<file path="src/rtl/hci_package.sv">
// Shared definitions for the L2 memory bank adapter.
//   bank_state_e   : bank FSM states (zero-fill, then normal traffic)
//   mem_be_width   : number of SRAM byte enables needed to cover {user, data}
//   user_be_width  : how many of those enables belong to the user field
package hci_package;

    typedef enum logic {
        ST_INIT = 1'b0,
        ST_RUN  = 1'b1
    } bank_state_e;

    // SRAM words are packed as {user, data}; a partial top byte still
    // needs its own enable, hence the round-up.
    function automatic int unsigned mem_be_width(input int unsigned dw,
                                                 input int unsigned uw,
                                                 input int unsigned bw);
        return (dw + uw + bw - 1) / bw;
    endfunction

    function automatic int unsigned user_be_width(input int unsigned dw,
                                                  input int unsigned uw,
                                                  input int unsigned bw);
        return mem_be_width(dw, uw, bw) - (dw / bw);
    endfunction

endpackage

</file>
<file path="src/rtl/hci_l2_mem_bank_adapter_if.sv">
// HCI core request/response bundle between an interconnect memory port and
// a bank adapter.
//   initiator : drives req/add/wen/data/be/user/id, receives gnt and response
//   target    : receives the request, drives gnt and r_data/r_user/r_id/r_valid
// A zero-width user field is carried as a single unused bit.
interface hci_core_intf #(
    parameter int unsigned AW = 32,
    parameter int unsigned DW = 32,
    parameter int unsigned BW = 8,
    parameter int unsigned UW = 0,
    parameter int unsigned IW = 20
);
    localparam int unsigned UW_W = (UW > 0) ? UW : 1;

    logic            req;
    logic            gnt;
    logic [AW-1:0]   add;
    logic            wen;      // 1 = read, 0 = write
    logic [DW-1:0]   data;
    logic [DW/BW-1:0] be;
    logic [UW_W-1:0] user;
    logic [IW-1:0]   id;
    logic [DW-1:0]   r_data;
    logic [UW_W-1:0] r_user;
    logic [IW-1:0]   r_id;
    logic            r_valid;

    modport initiator (
        output req, add, wen, data, be, user, id,
        input  gnt, r_data, r_user, r_id, r_valid
    );

    modport target (
        input  req, add, wen, data, be, user, id,
        output gnt, r_data, r_user, r_id, r_valid
    );
endinterface

</file>
<file path="src/rtl/hci_l2_mem_bank_adapter.sv">
// Adapts one HCI interconnect memory port to a single-port SRAM bank.
// After reset the bank is optionally zero-filled one word per cycle; then
// every request is granted immediately and answered exactly one cycle later.
//   clk_i, rst_i  : clock, asynchronous active-high reset
//   tcdm          : HCI target port (request in, grant/response out)
//   mem_*_o       : SRAM chip enable, write enable, word address, {user,data}, byte enables
//   mem_rdata_i   : SRAM read data, valid the cycle after a read enable
//   init_done_o   : bank accepts traffic
//   err_o         : sticky out-of-range access flag
module hci_l2_mem_bank_adapter
    import hci_package::*;
#(
    parameter int unsigned AW        = 32,
    parameter int unsigned DW        = 32,
    parameter int unsigned BW        = 8,
    parameter int unsigned UW        = 0,
    parameter int unsigned IW        = 20,
    parameter int unsigned N_WORDS   = 4096,
    parameter int unsigned INIT_ZERO = 1,
    localparam int unsigned MAW      = (N_WORDS > 1) ? $clog2(N_WORDS) : 1,
    localparam int unsigned MW       = DW + UW,
    localparam int unsigned MBEW     = mem_be_width(DW, UW, BW)
) (
    input  logic            clk_i,
    input  logic            rst_i,
    hci_core_intf.target    tcdm,
    output logic            mem_req_o,
    output logic            mem_we_o,
    output logic [MAW-1:0]  mem_addr_o,
    output logic [MW-1:0]   mem_wdata_o,
    output logic [MBEW-1:0] mem_be_o,
    input  logic [MW-1:0]   mem_rdata_i,
    output logic            init_done_o,
    output logic            err_o
);

    localparam int unsigned WIDX_W = AW - 2;
    localparam int unsigned DBEW   = DW / BW;
    // With a power-of-two depth every MAW-bit index exists; upper address
    // bits simply alias onto the bank.
    localparam bit POW2 = (N_WORDS == (1 << MAW));
    localparam logic [WIDX_W-1:0] N_WORDS_IDX = WIDX_W'(N_WORDS);
    localparam logic [MAW-1:0]    LAST_ADDR   = MAW'(N_WORDS - 1);

    bank_state_e        state_q, state_d;
    logic [MAW-1:0]     init_cnt_q;
    logic [WIDX_W-1:0]  word_idx;
    logic               in_range;
    logic               gnt;
    logic               accept;
    logic [MW-1:0]      run_wdata;
    logic [MBEW-1:0]    run_be;

    logic               r_valid_q;
    logic [IW-1:0]      r_id_q;
    logic               rd_q;       // response in flight carries SRAM read data
    logic               oor_q;      // response in flight is for an out-of-range access
    logic [MW-1:0]      hold_q;
    logic [MW-1:0]      resp_data;
    logic               err_q;

    logic               unused_bits;

    assign word_idx    = tcdm.add[AW-1:2];
    assign in_range    = POW2 ? 1'b1 : (word_idx < N_WORDS_IDX);
    assign accept      = tcdm.req & gnt;
    assign unused_bits = ^{tcdm.add[1:0], tcdm.user};

    generate
        if (UW > 0) begin : g_user
            assign run_wdata   = {tcdm.user, tcdm.data};
            assign run_be      = {{user_be_width(DW, UW, BW){1'b1}}, tcdm.be};
            assign tcdm.r_user = resp_data[MW-1:DW];
        end else begin : g_no_user
            assign run_wdata   = tcdm.data;
            assign run_be      = tcdm.be;
            assign tcdm.r_user = '0;
        end
    endgenerate

    // Next state and SRAM/grant outputs.
    always_comb begin
        state_d     = state_q;
        gnt         = 1'b0;
        mem_req_o   = 1'b0;
        mem_we_o    = 1'b0;
        mem_addr_o  = word_idx[MAW-1:0];
        mem_wdata_o = run_wdata;
        mem_be_o    = run_be;
        case (state_q)
            ST_INIT: begin
                mem_req_o   = 1'b1;
                mem_we_o    = 1'b1;
                mem_addr_o  = init_cnt_q;
                mem_wdata_o = '0;
                mem_be_o    = '1;
                if (init_cnt_q == LAST_ADDR) begin
                    state_d = ST_RUN;
                end
            end
            ST_RUN: begin
                gnt = 1'b1;
                if (tcdm.req && in_range) begin
                    mem_req_o = 1'b1;
                    mem_we_o  = ~tcdm.wen;
                end
            end
            default: state_d = ST_INIT;
        endcase
        // Keep the SRAM and the port quiet while reset is held.
        if (rst_i) begin
            mem_req_o = 1'b0;
            mem_we_o  = 1'b0;
            gnt       = 1'b0;
        end
    end

    always_ff @(posedge clk_i or posedge rst_i) begin
        if (rst_i) begin
            state_q    <= (INIT_ZERO != 0) ? ST_INIT : ST_RUN;
            init_cnt_q <= '0;
        end else begin
            state_q <= state_d;
            if (state_q == ST_INIT) begin
                init_cnt_q <= init_cnt_q + 1'b1;
            end
        end
    end

    // The interconnect expects r_valid exactly one cycle after req&gnt.
    always_ff @(posedge clk_i or posedge rst_i) begin
        if (rst_i) begin
            r_valid_q <= 1'b0;
            r_id_q    <= '0;
            rd_q      <= 1'b0;
            oor_q     <= 1'b0;
            hold_q    <= '0;
            err_q     <= 1'b0;
        end else begin
            r_valid_q <= accept;
            if (accept) begin
                r_id_q <= tcdm.id;
                rd_q   <= tcdm.wen & in_range;
                oor_q  <= ~in_range;
            end
            if (r_valid_q && rd_q) begin
                hold_q <= mem_rdata_i;
            end
            if (accept && !in_range) begin
                err_q <= 1'b1;
            end
        end
    end

    // Live SRAM data on a read response, zero for an out-of-range response,
    // otherwise the last read value is held.
    always_comb begin
        resp_data = hold_q;
        if (r_valid_q) begin
            if (rd_q) begin
                resp_data = mem_rdata_i;
            end else if (oor_q) begin
                resp_data = '0;
            end
        end
    end

    assign tcdm.gnt     = gnt;
    assign tcdm.r_valid = r_valid_q;
    assign tcdm.r_id    = r_id_q;
    assign tcdm.r_data  = resp_data[DW-1:0];
    assign init_done_o  = (state_q == ST_RUN);
    assign err_o        = err_q;

endmodule

</file>
<file path="src/flat_wrapper.sv">
// flat-port wrapper written by rule: the top's interface ports become plain ports
module hci_l2_mem_bank_adapter_flat import hci_package::*;
#(
    parameter int unsigned AW        = 32,
    parameter int unsigned DW        = 32,
    parameter int unsigned BW        = 8,
    parameter int unsigned UW        = 0,
    parameter int unsigned IW        = 20,
    parameter int unsigned N_WORDS   = 4096,
    parameter int unsigned INIT_ZERO = 1,
    localparam int unsigned MAW      = (N_WORDS > 1) ? $clog2(N_WORDS) : 1,
    localparam int unsigned MW       = DW + UW,
    localparam int unsigned MBEW     = mem_be_width(DW, UW, BW)
)
  (clk_i, rst_i, mem_req_o, mem_we_o, mem_addr_o, mem_wdata_o, mem_be_o, mem_rdata_i, init_done_o, err_o, tcdm_req, tcdm_add, tcdm_wen, tcdm_data, tcdm_be, tcdm_user, tcdm_id, tcdm_gnt, tcdm_r_data, tcdm_r_user, tcdm_r_id, tcdm_r_valid);
  hci_core_intf #(.AW(AW), .DW(DW), .BW(BW), .UW(UW), .IW(IW)) tcdm_i ();
  input  logic clk_i;
  input  logic rst_i;
  output logic mem_req_o;
  output logic mem_we_o;
  output logic [MAW-1:0] mem_addr_o;
  output logic [MW-1:0] mem_wdata_o;
  output logic [MBEW-1:0] mem_be_o;
  input  logic [MW-1:0] mem_rdata_i;
  output logic init_done_o;
  output logic err_o;
  input wire logic [$bits(tcdm_i.req)-1:0] tcdm_req;
  input wire logic [$bits(tcdm_i.add)-1:0] tcdm_add;
  input wire logic [$bits(tcdm_i.wen)-1:0] tcdm_wen;
  input wire logic [$bits(tcdm_i.data)-1:0] tcdm_data;
  input wire logic [$bits(tcdm_i.be)-1:0] tcdm_be;
  input wire logic [$bits(tcdm_i.user)-1:0] tcdm_user;
  input wire logic [$bits(tcdm_i.id)-1:0] tcdm_id;
  output wire logic [$bits(tcdm_i.gnt)-1:0] tcdm_gnt;
  output wire logic [$bits(tcdm_i.r_data)-1:0] tcdm_r_data;
  output wire logic [$bits(tcdm_i.r_user)-1:0] tcdm_r_user;
  output wire logic [$bits(tcdm_i.r_id)-1:0] tcdm_r_id;
  output wire logic [$bits(tcdm_i.r_valid)-1:0] tcdm_r_valid;
  assign tcdm_i.req = tcdm_req;
  assign tcdm_i.add = tcdm_add;
  assign tcdm_i.wen = tcdm_wen;
  assign tcdm_i.data = tcdm_data;
  assign tcdm_i.be = tcdm_be;
  assign tcdm_i.user = tcdm_user;
  assign tcdm_i.id = tcdm_id;
  assign tcdm_gnt = tcdm_i.gnt;
  assign tcdm_r_data = tcdm_i.r_data;
  assign tcdm_r_user = tcdm_i.r_user;
  assign tcdm_r_id = tcdm_i.r_id;
  assign tcdm_r_valid = tcdm_i.r_valid;
  hci_l2_mem_bank_adapter #(.AW(AW), .DW(DW), .BW(BW), .UW(UW), .IW(IW), .N_WORDS(N_WORDS), .INIT_ZERO(INIT_ZERO)) u_core (.clk_i(clk_i), .rst_i(rst_i), .tcdm(tcdm_i), .mem_req_o(mem_req_o), .mem_we_o(mem_we_o), .mem_addr_o(mem_addr_o), .mem_wdata_o(mem_wdata_o), .mem_be_o(mem_be_o), .mem_rdata_i(mem_rdata_i), .init_done_o(init_done_o), .err_o(err_o));
endmodule
</file>
<file path="config.mk">
export PLATFORM = ihp-sg13g2
export DESIGN_NAME = hci_l2_mem_bank_adapter_flat
export DESIGN_NICKNAME = d
export VERILOG_FILES = /design/src/rtl/hci_package.sv /design/src/rtl/hci_l2_mem_bank_adapter_if.sv /design/src/rtl/hci_l2_mem_bank_adapter.sv /design/src/flat_wrapper.sv
export SDC_FILE = /design/constraint.sdc
export NUM_CORES = 1
export LEC_CHECK = 0
export BUFFER_PORTS_ARGS = -buffer_cell sg13g2_buf_4
export CORE_ASPECT_RATIO = 0.75
export CORE_MARGIN = 20
export CORE_UTILIZATION = 46
export CTS_CLUSTER_DIAMETER = 150
export DETAILED_ROUTE_END_ITERATION = 7
export GPL_ROUTABILITY_DRIVEN = 0
export GPL_TIMING_DRIVEN = 0
export PLACE_DENSITY = 0.95
export SYNTH_ARGS = -nofsm -noshare
export SYNTH_HDL_FRONTEND = slang
export SYNTH_SLANG_ARGS = --single-unit
</file>
<file path="constraint.sdc">
create_clock -name clk_i -period 3.65 [get_ports clk_i]
set_clock_uncertainty 0.2 [all_clocks]
set_input_delay 0.9125 -clock clk_i [delete_from_list [all_inputs] [get_ports clk_i]]
set_output_delay 0.9125 -clock clk_i [all_outputs]
set_load 0.1 [all_outputs]
</file>
==> summary.txt, run 1 <==
Status
  – Status: finished, violations left
  – Failing checks: max-fanout violations

Cells and area
  – Share of the core filled with cells in the final layout: 0.798
  – P&R area growth vs syn: 68.1%
  – Total number of nets in the final design: 602
  – # fillers: 406
  – Post-Layout Cell Count: 488
  – Share of final-layout standard cells stronger than drive strength 1: 0.475
  – Ant diodes: 0
  – FF/Latch Area: 3280 um2
  – Total area of multi-input combinational cells: 1930 um2

Critical path
  – Reg2reg setup slack: 2340 ps
  – Arrival @ worst endpoint: 1540 ps
  – Largest fanout on the critical path: 8
  – R2r endpoint: u_core.init_cnt_q[11]
  – Classification of the worst setup path: flop to output pin
  – Critical R2R Launch: u_core.init_cnt_q[1]
  – Slowest cell on the critical path: sg13g2_mux2_2
  – CP Data Required Time: 2540 ps
  – Worst setup EP type: output pin
  – Worst-path cell chain: buf_2 -> buf_1 -> buf_2 -> buf_1 -> mux2_2 -> buf_4
  – Critical path's largest stage delay: 230 ps
  – Depth of the worst register-to-register path: 3
  – Kind of start point of the critical path: flop

Timing
  – Period Utilization, post-route: 0.727
  – Worst-case hold slack: 105 ps
  – Headroom to the max-slew limit: 0.867
  – Achievable clock frequency: 377 MHz
  – Slew Viols, Final: 0
  – Final critical delay including setup and external delays: 2650 ps
  – Setup repair after global routing missed its margin: false
  – Setup slack after layout: 996 ps
  – Hold Fails Final Rpt: 0
  – Number of max-fanout violations in the final report: 1
  – Total negative slack for setup checks: 0 ps
  – Number of failing setup endpoints in the final timing report: 0
  – Transition time at the pin with the least slew margin: 333 ps

Die
  – Die Ht: 133 um
  – Core region area: 11300 um2
  – Tap cell count: 0
  – Overall die area: 22000 um2
  – Die extent in x: 165 um
  – Initial Util: 0.475
  – Placement row count: 24
  – Number of ports placed on the die boundary: 232

Hold path
  – Hold Crit Start: u_core.init_cnt_q[8]
  – Endpoint of the worst hold path: u_core.init_cnt_q[8]
  – Hold/Removal Path Class: flop to flop
  – Count of cells along the worst hold path: 1

Clock network
  – Worst-Skew Late Latency: 320 ps
  – Largest buffer count on any clock path: 2
  – Clock tree sinks: 67
  – Total of cells resized after clock tree synthesis: 0
  – Setup repair bufs after CTS: 0
  – Root buffer cell: sg13g2_buf_4
  – Clock-pin transition on the worst setup and hold timing paths: 30 ps
  – H-tree levels: 4
  – Post-cts hold buffer count: 0
  – Number of buffers inserted during clock tree synthesis: 17
  – CTS tree: built

Pwr
  – Leakage: 245 nW
  – Maximum vdd drop: 0.00612 V
  – Power density over the cells: 193 nW/um2

Synthesis
  – Simple-gate portion of the synthesized area: 0.112
  – Count of different cell masters after synthesis: 25
  – Dominant combinational cell family by area after synthesis: multiplexers
  – Total of flip-flops plus latches after synthesis: 67
  – Mean post-synth cell area: 23.6 um2
  – Portion of the post-synthesis area used by sequential elements: 0.613
  – Top area cells in the synthesized netlist: sg13g2_dfrbpq_1 (61%), sg13g2_mux2_1 (21%), sg13g2_and2_1 (5.9%), sg13g2_xnor2_1 (2.2%), sg13g2_buf_1 (1.2%)
  – Count of synthesis-stage warnings from yosys: 1
  – Top cell type's share of synthesized area: 0.613
  – Post-Synthesis Cell Area: 5350 um2
  – Cell type contributing the most total cell area after synthesis: sg13g2_dfrbpq_1
  – Multiplexer share of the synthesized area: 0.210
  – Cells after synthesis: 227
  – Xor and xnor fraction of the mapped netlist area: 0.0325
  – Synthesized-area fraction occupied by ao, oa, aoi and oai cells: 0.00576

Global route
  – Initial antenna violation count: 0
  – Vias in the first global route: 2865
  – All-Layer GR Usage: 0.0990
  – Overflow left after global routing: 0
  – Global-route wire length before repair: 23300 um
  – Pin count of the biggest net entering global routing: 17

Routing
  – Average wire per cell in the routed design: 33.6 um
  – WL final: 16400 um
  – Routed via count divided by cell count: 5.45
  – Total number of vias: 2662
  – Total iterations of the first detailed-routing run: 4
  – Number of remaining DRC errors: 0
  – Drt first-iter violations: 146
  – Number of routed nets with antenna violations: 0

Job
  – MaxCap Viol Count: 0

Place
  – Cell count after placement: 456
  – Hpwl dp: 13700 um
  – PortBufs: 208
  – Worst slack at placement: 1150 ps
registers in the layout, indices dropped and copies added, names as in the netlist:
register and flops:
u_core.init_done_o 1, u_core.hold_q 32, u_core.tcdm.r_valid 1, u_core.tcdm.r_id 20, u_core.init_cnt_q 12, u_core.rd_q 1
worst max-delay path by stage:
stage	from	to	slack [ps]
6_report	u_core.init_done_o	mem_addr_o[1]	1000
5_1_grt	u_core.init_done_o	mem_addr_o[1]	900
4_1_cts	u_core.init_done_o	mem_addr_o[1]	980
3_5_place_dp	tcdm_req	mem_we_o	1150
3_3_place_gp	rst_i	u_core.hold_q[11]	740
2_1_floorplan	tcdm_req	mem_we_o	460
stage by stage:
stage / total power, mW / instance area [um2]
2_1_floorplan: 1.09 / 5360
3_3_place_gp: 1.18 / 8380
3_5_place_dp: 1.19 / 8530
4_1_cts: 1.74 / 8990
5_1_grt: 1.78 / 9000
6_report: 1.73 / 9000
layer usage:
layer	GRT usage	share of wire	wire length, um	vias up
Metal5	0	0	0	-
Metal4	0	0.0097	159	0
Metal3	0.130	0.36	5950	36
Metal2	0.284	0.63	10300	1294
Metal1	-	-	-	1332
power by group:
part | total, mW | switching, mW | internal [mW]
logic | 0.181 | 0.101 | 0.0802
registers | 0.996 | 0.00305 | 0.993
clock network | 0.557 | 0.217 | 0.340
total | 1.73 | 0.321 | 1.41
kinds of logic (layout without fill, tap and decap cells):
group / Yosys count / after routing
DFF: 67 / 67
xor gates and xnor gates: 12 / 12
AOI/OAI and AO/OA: 3 / 3
buffers and inverters: 17 / 277
muxes: 62 / 62
and+or+nand+nor: 65 / 65
other: 1 / 2
layout by cell type, fill, tap and decap left out, types with 2 or more instances in the layout:
master	netlist	layout
sg13g2_buf_1	9	31
sg13g2_dfrbpq_1	67	67
sg13g2_nand3_1	2	2
sg13g2_nand4_1	5	5
sg13g2_nor3_1	2	2
sg13g2_tielo	1	2
sg13g2_and2_1	35	35
sg13g2_buf_2	2	2
sg13g2_xor2_1	4	4
sg13g2_inv_1	4	17
sg13g2_xnor2_1	8	8
sg13g2_buf_8	0	16
sg13g2_mux2_1	61	61
sg13g2_nor4_1	3	3
sg13g2_buf_4	2	211
sg13g2_nand2b_1	5	5
sg13g2_nand2_1	8	8
synthesized netlist by cell type:
library cell and instances:
sg13g2_dfrbpq_1 67, sg13g2_buf_1 9, sg13g2_mux2_1 61, sg13g2_xor2_1 4
sg13g2_nand3_1 2, sg13g2_inv_1 4, sg13g2_nand2_1 8, sg13g2_nand2b_1 5
sg13g2_and3_1 1, sg13g2_and2_1 35, sg13g2_buf_2 2, sg13g2_nor2b_2 1
sg13g2_tielo 1, sg13g2_a21o_1 1, sg13g2_or2_1 1, sg13g2_nor4_1 3
sg13g2_a21oi_1 1, sg13g2_nor3_1 2, sg13g2_xnor2_1 8, sg13g2_o21ai_1 1
sg13g2_buf_4 2, sg13g2_mux2_2 1, sg13g2_nand4_1 5, sg13g2_nor2b_1 1
sg13g2_nand2_2 1
worst max-delay path, delay by kind of cell, from the launching register on:
family   cells  cell delay (ps)
buf+inv      5              750
flops        1              220
mux          1              230
area by class of cell:
type                    instances  share of cell area
flip-flops and latches         67               0.365
repair buffers                230               0.353
multi-input cells             142               0.214
clock buffers                  17              0.0435
plain buffers                  13              0.0125
clock inverters                13             0.00786
inverters                       4             0.00242
tie cells                       2             0.00161
Note: power is estimated with default switching activity, not from simulation.
==> run 2: changes to the inputs <==
Settings changed: CORE_UTILIZATION 46 to 43, PLACE_DENSITY 0.95 to 0.9.
Clock period 3.65 ns to 2.7 ns, I/O delays scaled along.
==> summary.txt, run 2 (synthesis gave the netlist of run 1 again) <==
Critical path
  – Largest fanout on the critical path: 8 (unchanged)
  – Worst setup EP type: output pin
  – Classification of the worst setup path: flop to output pin
  – Depth of the worst register-to-register path: 5 (+2)
  – Reg2reg setup slack: 1400 ps (-940 ps)
  – CP Data Required Time: 1820 ps (-720 ps)
  – Kind of start point of the critical path: flop
  – Arrival @ worst endpoint: 1560 ps (+20 ps)
  – Critical R2R Launch: u_core.init_done_o
  – R2r endpoint: u_core.tcdm.r_id[0]

Routing
  – Routed via count divided by cell count: 5.09 (-6.7%)
  – Drt first-iter violations: 112 (-23%)
  – Wl on Metal2: 9180 um (-11%)
  – Highest signal layer in the routed design: Metal4
  – Total number of vias: 2490 (-6.5%)
  – Average wire per cell in the routed design: 32.0 um (-4.8%)
  – WL final: 15600 um (-4.6%)
  – Total iterations of the first detailed-routing run: 5 (+1)
  – Number of routed nets with antenna violations: 0 (unchanged)
  – Routed length on Metal4: 51 um (-68%)
  – Amount of wire on Metal3 after detailed routing: 6410 um (+7.8%)
  – Number of remaining DRC errors: 0 (unchanged)

Place
  – Worst slack at placement: 600 ps (-546 ps)
  – Hpwl dp: 13600 um (-0.99%)
  – PortBufs: 208 (unchanged)

Job
  – MaxCap Viol Count: 0 (unchanged)

Die
  – Overall die area: 23100 um2 (+5.1%)
  – Core region area: 11700 um2 (+3.5%)
  – Placement row count: 24 (unchanged)
  – Number of ports placed on the die boundary: 232 (unchanged)
  – Initial Util: 0.459 (-0.0159)
  – Tap cell count: 0 (unchanged)
  – Die extent in x: 169 um (+2.6%)
  – Die Ht: 137 um (+2.4%)

Global route
  – Overflow left after global routing: 0 (unchanged)
  – Initial antenna violation count: 0 (unchanged)
  – Pin count of the biggest net entering global routing: 17 (unchanged)
  – All-Layer GR Usage: 0.0904 (-0.00853)
  – Global-route wire length before repair: 22400 um (-4.1%)
  – Vias in the first global route: 2812 (-1.8%)

Pwr
  – Total power draw: 2.34 mW (+35%)
  – Power density over the cells: 259 nW/um2 (+35%)
  – Internal Pwr Total: 1.91 mW (+35%)
  – Leakage: 263 nW (+7.5%)
  – Clock group share of total power: 0.320 (about the same)
  – Net Sw Frac: 0.182 (-0.00260)
  – Sequential power share: 0.576 (+0.002)
  – Maximum vdd drop: 0.00374 V (-39%)
  – Switching power of the nets: 0.427 mW (+33%)
  – Combinational share of power: 0.104 (about the same)

Timing
  – Worst-case hold slack: 96.2 ps (-8.33 ps)
  – Transition time at the pin with the least slew margin: 287 ps (-46.9 ps)
  – Number of max-fanout violations in the final report: 1 (unchanged)
  – Hold Fails Final Rpt: 0 (unchanged)
  – Achievable clock frequency: 410 MHz
  – Period Utilization, post-route: 0.904
  – Number of failing setup endpoints in the final timing report: 0 (unchanged)
  – Final critical delay including setup and external delays: 2440 ps
  – Setup slack after layout: 260 ps (-735 ps)
  – Total negative slack for setup checks: 0 ps (unchanged)
  – Slew Viols, Final: 0 (unchanged)
  – Setup repair after global routing missed its margin: false
  – Headroom to the max-slew limit: 0.886 (+0.0187)

Cells and area
  – Share of final-layout standard cells stronger than drive strength 1: 0.476 (+0.00107)
  – Flip-flop count of the largest register, all copies and words added: 32 (unchanged)
  – Ant diodes: 0 (unchanged)
  – Leading cell type in the layout, fill and taps excluded: sg13g2_buf_4
  – Most frequent cells in the layout: sg13g2_buf_4 (211), sg13g2_dfrbpq_1 (67), sg13g2_mux2_1 (61)
  – Total area of multi-input combinational cells: 1940 um2 (+0.28%)
  – Share of the core filled with cells in the final layout: 0.773 (-0.0257)
  – Total number of nets in the final design: 603 (+0.17%)
  – Largest register by flop count: u_core.hold_q
  – P&R area growth vs syn: 68.4%
  – FF/Latch Area: 3280 um2 (unchanged)
  – # fillers: 474 (+17%)

Clock network
  – Clock-pin transition on the worst setup and hold timing paths: 30 ps (about the same)
  – Largest buffer count on any clock path: 2 (unchanged)
  – Post-cts hold buffer count: 0 (unchanged)
  – Total of cells resized after clock tree synthesis: 0 (unchanged)
  – Worst-Skew Late Latency: 330 ps (about the same)
  – Number of buffers inserted during clock tree synthesis: 17 (unchanged)
  – Clock tree sinks: 67 (unchanged)
  – H-tree levels: 4 (unchanged)
  – Setup repair bufs after CTS: 0 (unchanged)
  – Root buffer cell: sg13g2_buf_4
  – CTS tree: built

Status
  – Status: finished, violations left
  – Failing checks: max-fanout violations

Hold path
  – Hold/Removal Path Class: flop to flop
  – Endpoint of the worst hold path: u_core.init_cnt_q[0]
  – Hold Crit Start: u_core.init_cnt_q[0]
  – Count of cells along the worst hold path: 1 (unchanged)
==> run 2: cell types whose count changed in the layout (fill, tap and decap cells not counted), sizes merged <==
cell  before  now
buf      260  261
==> run 2: area by class of cell <==
type	instances	share of cell area
Clock buffer	17	0.0435
Sequential cell	67	0.364
Timing Repair Buffer	231	0.353
Clock inverter	13	0.00785
Buffer	13	0.0125
Tie cell	2	0.00161
Multi-Input combinational cell	142	0.215
Inverter	4	0.00241
==> run 2: worst max-delay path by stage <==
stage / from / to
after floorplan: u_core.init_done_o / mem_addr_o[9]
after global placement: rst_i / u_core.hold_q[22]
after detailed placement: u_core.init_done_o / mem_addr_o[1]
after CTS: u_core.init_done_o / mem_addr_o[1]
after global routing: u_core.init_done_o / mem_addr_o[9]
final: u_core.init_done_o / mem_addr_o[1]
==> run 2: metrics by stage <==
| stage | instances | cell area (um2) |
|---|---|---|
| CTS | 489 | 9020 |
| floorplan | 228 | 5370 |
| detailed placement | 459 | 8550 |
| global route | 489 | 9020 |
| finish | 489 | 9020 |
| global placement | 436 | 8390 |
==> run 2: routing by layer <==
layer   global-route usage  vias to the layer above
Metal2               0.240                     1145
Metal4                   0                        0
Metal5                   0                        -
Metal3               0.137                        8
Metal1                   -                     1337
==> run 2: critical path, stage by stage, from the launching register on <==
cell	delay [ps]
sg13g2_dfrbpq_1	200
sg13g2_buf_2	110
sg13g2_buf_1	180
sg13g2_buf_2	150
sg13g2_buf_1	220
sg13g2_mux2_2	230
sg13g2_buf_4	140
==> run 2: power by group through the flow <==
stage / logic, mW / registers, mW / clock network, mW
6_report: 0.244 / 1.35 / 0.747
5_1_grt: 0.254 / 1.35 / 0.805
4_1_cts: 0.246 / 1.35 / 0.762
3_5_place_dp: 0.245 / 1.36 / 0
3_3_place_gp: 0.237 / 1.36 / 0
2_1_floorplan: 0.119 / 1.36 / 0
==> run 3: changes to the inputs <==
Settings changed: CELL_PAD_IN_SITES_DETAIL_PLACEMENT from default to 2, CELL_PAD_IN_SITES_GLOBAL_PLACEMENT from default to 2, CORE_UTILIZATION 43 to 26, MAX_ROUTING_LAYER from default to Metal4, PLACE_DENSITY 0.9 to 0.89.
==> summary.txt, run 3 (synthesis gave the netlist of run 1 again) <==
Die
  – Die Ht: 164 um (+20%)
  – Tap cell count: 0 (unchanged)
  – Die extent in x: 206 um (+22%)
  – Overall die area: 33800 um2 (+46%)
  – Initial Util: 0.268 (-0.191)
  – Core region area: 20000 um2 (+71%)
  – Number of ports placed on the die boundary: 232 (unchanged)
  – Placement row count: 32 (+33%)

Global route
  – Global-route wire length before repair: 26300 um (+17%)
  – All-Layer GR Usage: 0.102 (+0.0116)
  – Overflow left after global routing: 0 (unchanged)
  – Initial antenna violation count: 0 (unchanged)
  – Pin count of the biggest net entering global routing: 17 (unchanged)
  – Vias in the first global route: 3049 (+8.4%)

Clock network
  – Largest buffer count on any clock path: 2 (unchanged)
  – Number of buffers inserted during clock tree synthesis: 17 (unchanged)
  – Clock-pin transition on the worst setup and hold timing paths: 30 ps (about the same)
  – CTS tree: built
  – Worst-Skew Late Latency: 290 ps (-40 ps)
  – Setup repair bufs after CTS: 0 (unchanged)
  – Post-cts hold buffer count: 0 (unchanged)
  – Root buffer cell: sg13g2_buf_8
  – H-tree levels: 4 (unchanged)
  – Total of cells resized after clock tree synthesis: 0 (unchanged)
  – Clock tree sinks: 67 (unchanged)

Place
  – Cell area after placement: 8550 um2 (unchanged)
  – PortBufs: 208 (unchanged)
  – Worst slack at placement: 509 ps (-90.2 ps)
  – Hpwl dp: 15400 um (+14%)

Pwr
  – Power density over the cells: 306 nW/um2 (+18%)
  – Combinational share of power: 0.086 (-0.018)
  – Sequential power share: 0.471 (-0.105)
  – Leakage: 752 nW (+190%)
  – Clock group share of total power: 0.443 (+0.123)
  – Internal Pwr Total: 2.35 mW (+23%)
  – Net Sw Frac: 0.178 (-0.00421)
  – Switching power of the nets: 0.510 mW (+20%)
  – Maximum vdd drop: 0.0122 V (+230%)

Timing
  – Final critical delay including setup and external delays: 2460 ps (+24.2 ps)
  – Worst-case hold slack: 93.1 ps (-3.19 ps)
  – Period Utilization, post-route: 0.913 (+0.00896)
  – Hold Fails Final Rpt: 0 (unchanged)
  – Headroom to the max-slew limit: 0.876 (-0.0101)
  – Slew Viols, Final: 0 (unchanged)
  – Setup slack after layout: 236 ps (-24.2 ps)
  – Transition time at the pin with the least slew margin: 312 ps (+25.4 ps)
  – Achievable clock frequency: 406 MHz (-0.98%)
  – Number of max-fanout violations in the final report: 1 (unchanged)
  – Setup repair after global routing missed its margin: false
  – Number of failing setup endpoints in the final timing report: 0 (unchanged)

Cells and area
  – # fillers: 1217 (+160%)
  – Share of final-layout standard cells stronger than drive strength 1: 0.476 (unchanged)
  – Largest register by flop count: u_core.hold_q
  – Ant diodes: 0 (unchanged)
  – Flip-flop count of the largest register, all copies and words added: 32 (unchanged)
  – Most frequent cells in the layout: sg13g2_buf_4 (210), sg13g2_dfrbpq_1 (67), sg13g2_mux2_1 (61)
  – Finished layout cell area: 9370 um2 (+4.0%)
  – Leading cell type in the layout, fill and taps excluded: sg13g2_buf_4
  – Total number of nets in the final design: 603 (unchanged)
  – P&R area growth vs syn: 75.1%

Critical path
  – Classification of the worst setup path: flop to output pin
  – Slowest cell on the critical path: sg13g2_buf_1
  – Worst-path cell chain: buf_2 -> buf_1 -> buf_2 -> buf_1 -> mux2_2 -> buf_4
  – Arrival @ worst endpoint: 1590 ps (+30 ps)
  – Kind of start point of the critical path: flop
  – Kind of cell adding the most delay to the critical path: buffers and inverters
  – Number of buffers and inverters on the critical path: 5 (unchanged)
  – CP Data Required Time: 1820 ps (about the same)
  – Critical path's largest stage delay: 240 ps (about the same)
  – Largest fanout on the critical path: 8 (unchanged)
  – Reg2reg setup slack: 1380 ps (-20 ps)
  – Worst setup EP type: output pin

Routing
  – Routed via count divided by cell count: 5.24 (+2.9%)
  – Number of remaining DRC errors: 0 (unchanged)
  – Drt first-iter violations: 92 (-18%)
  – Total iterations of the first detailed-routing run: 4 (-1)
  – Total number of vias: 2561 (+2.9%)
  – Number of routed nets with antenna violations: 0 (unchanged)
  – Average wire per cell in the routed design: 37.3 um (+17%)
  – WL final: 18200 um (+17%)

Job
  – MaxCap Viol Count: 0 (unchanged)

Hold path
  – Hold/Removal Path Class: flop to flop

Status
  – Failing checks: max-fanout violations
  – Status: finished, violations left
==> run 3: layout make-up <==
cell class,instances,area [um2],share of cell area
flip-flops and latches,67,3280,0.350
multi-input cells,142,1940,0.207
clock inverters,13,70.8,0.00755
plain buffers,13,112,0.0120
clock buffers,17,749,0.0799
tie cells,2,14.5,0.00155
inverters,4,21.8,0.00232
repair buffers,231,3190,0.340
==> run 3: worst paths after layout <==
check	startpoint	end	depth (start not counted)
worst max-delay path	u_core.init_done_o	mem_addr_o[1]	6
worst min-delay path	u_core.init_cnt_q[8]	u_core.init_cnt_q[8]	1
worst max register to register	u_core.init_done_o	u_core.tcdm.r_id[0]	5
worst min register to register	u_core.init_cnt_q[8]	u_core.init_cnt_q[8]	1
max in group asynchronous	rst_i	u_core.init_cnt_q[5]	5
min in group asynchronous	rst_i	u_core.tcdm.r_valid	4
==> run 3: per-stage QoR <==
stage	TNS (ps)	total power, mW	util	cells
finish	0	2.86	0.469	489
floorplan	0	1.48	-	228
global route	0	2.93	0.469	489
global placement	-4050	1.60	0.420	436
CTS	0	2.89	0.469	489
detailed placement	0	1.61	0.428	459
==> run 3: power groups by stage <==
| stage | clock network [mW] | logic (mW) | registers, mW |
|---|---|---|---|
| floorplan | 0 | 0.119 | 1.36 |
| global placement | 0 | 0.238 | 1.36 |
| detailed placement | 0 | 0.248 | 1.36 |
| CTS | 1.29 | 0.249 | 1.35 |
| global route | 1.33 | 0.259 | 1.35 |
| finish | 1.27 | 0.247 | 1.35 |
==> run 3: routing by layer <==
| metal | vias to the layer above | routed length (um) | track usage |
|---|---|---|---|
| Metal2 | 1216 | 10600 | 0.192 |
| Metal5 | - | 0 | - |
| Metal4 | 0 | 78 | 0 |
| Metal1 | 1339 | - | - |
| Metal3 | 6 | 7510 | 0.111 |
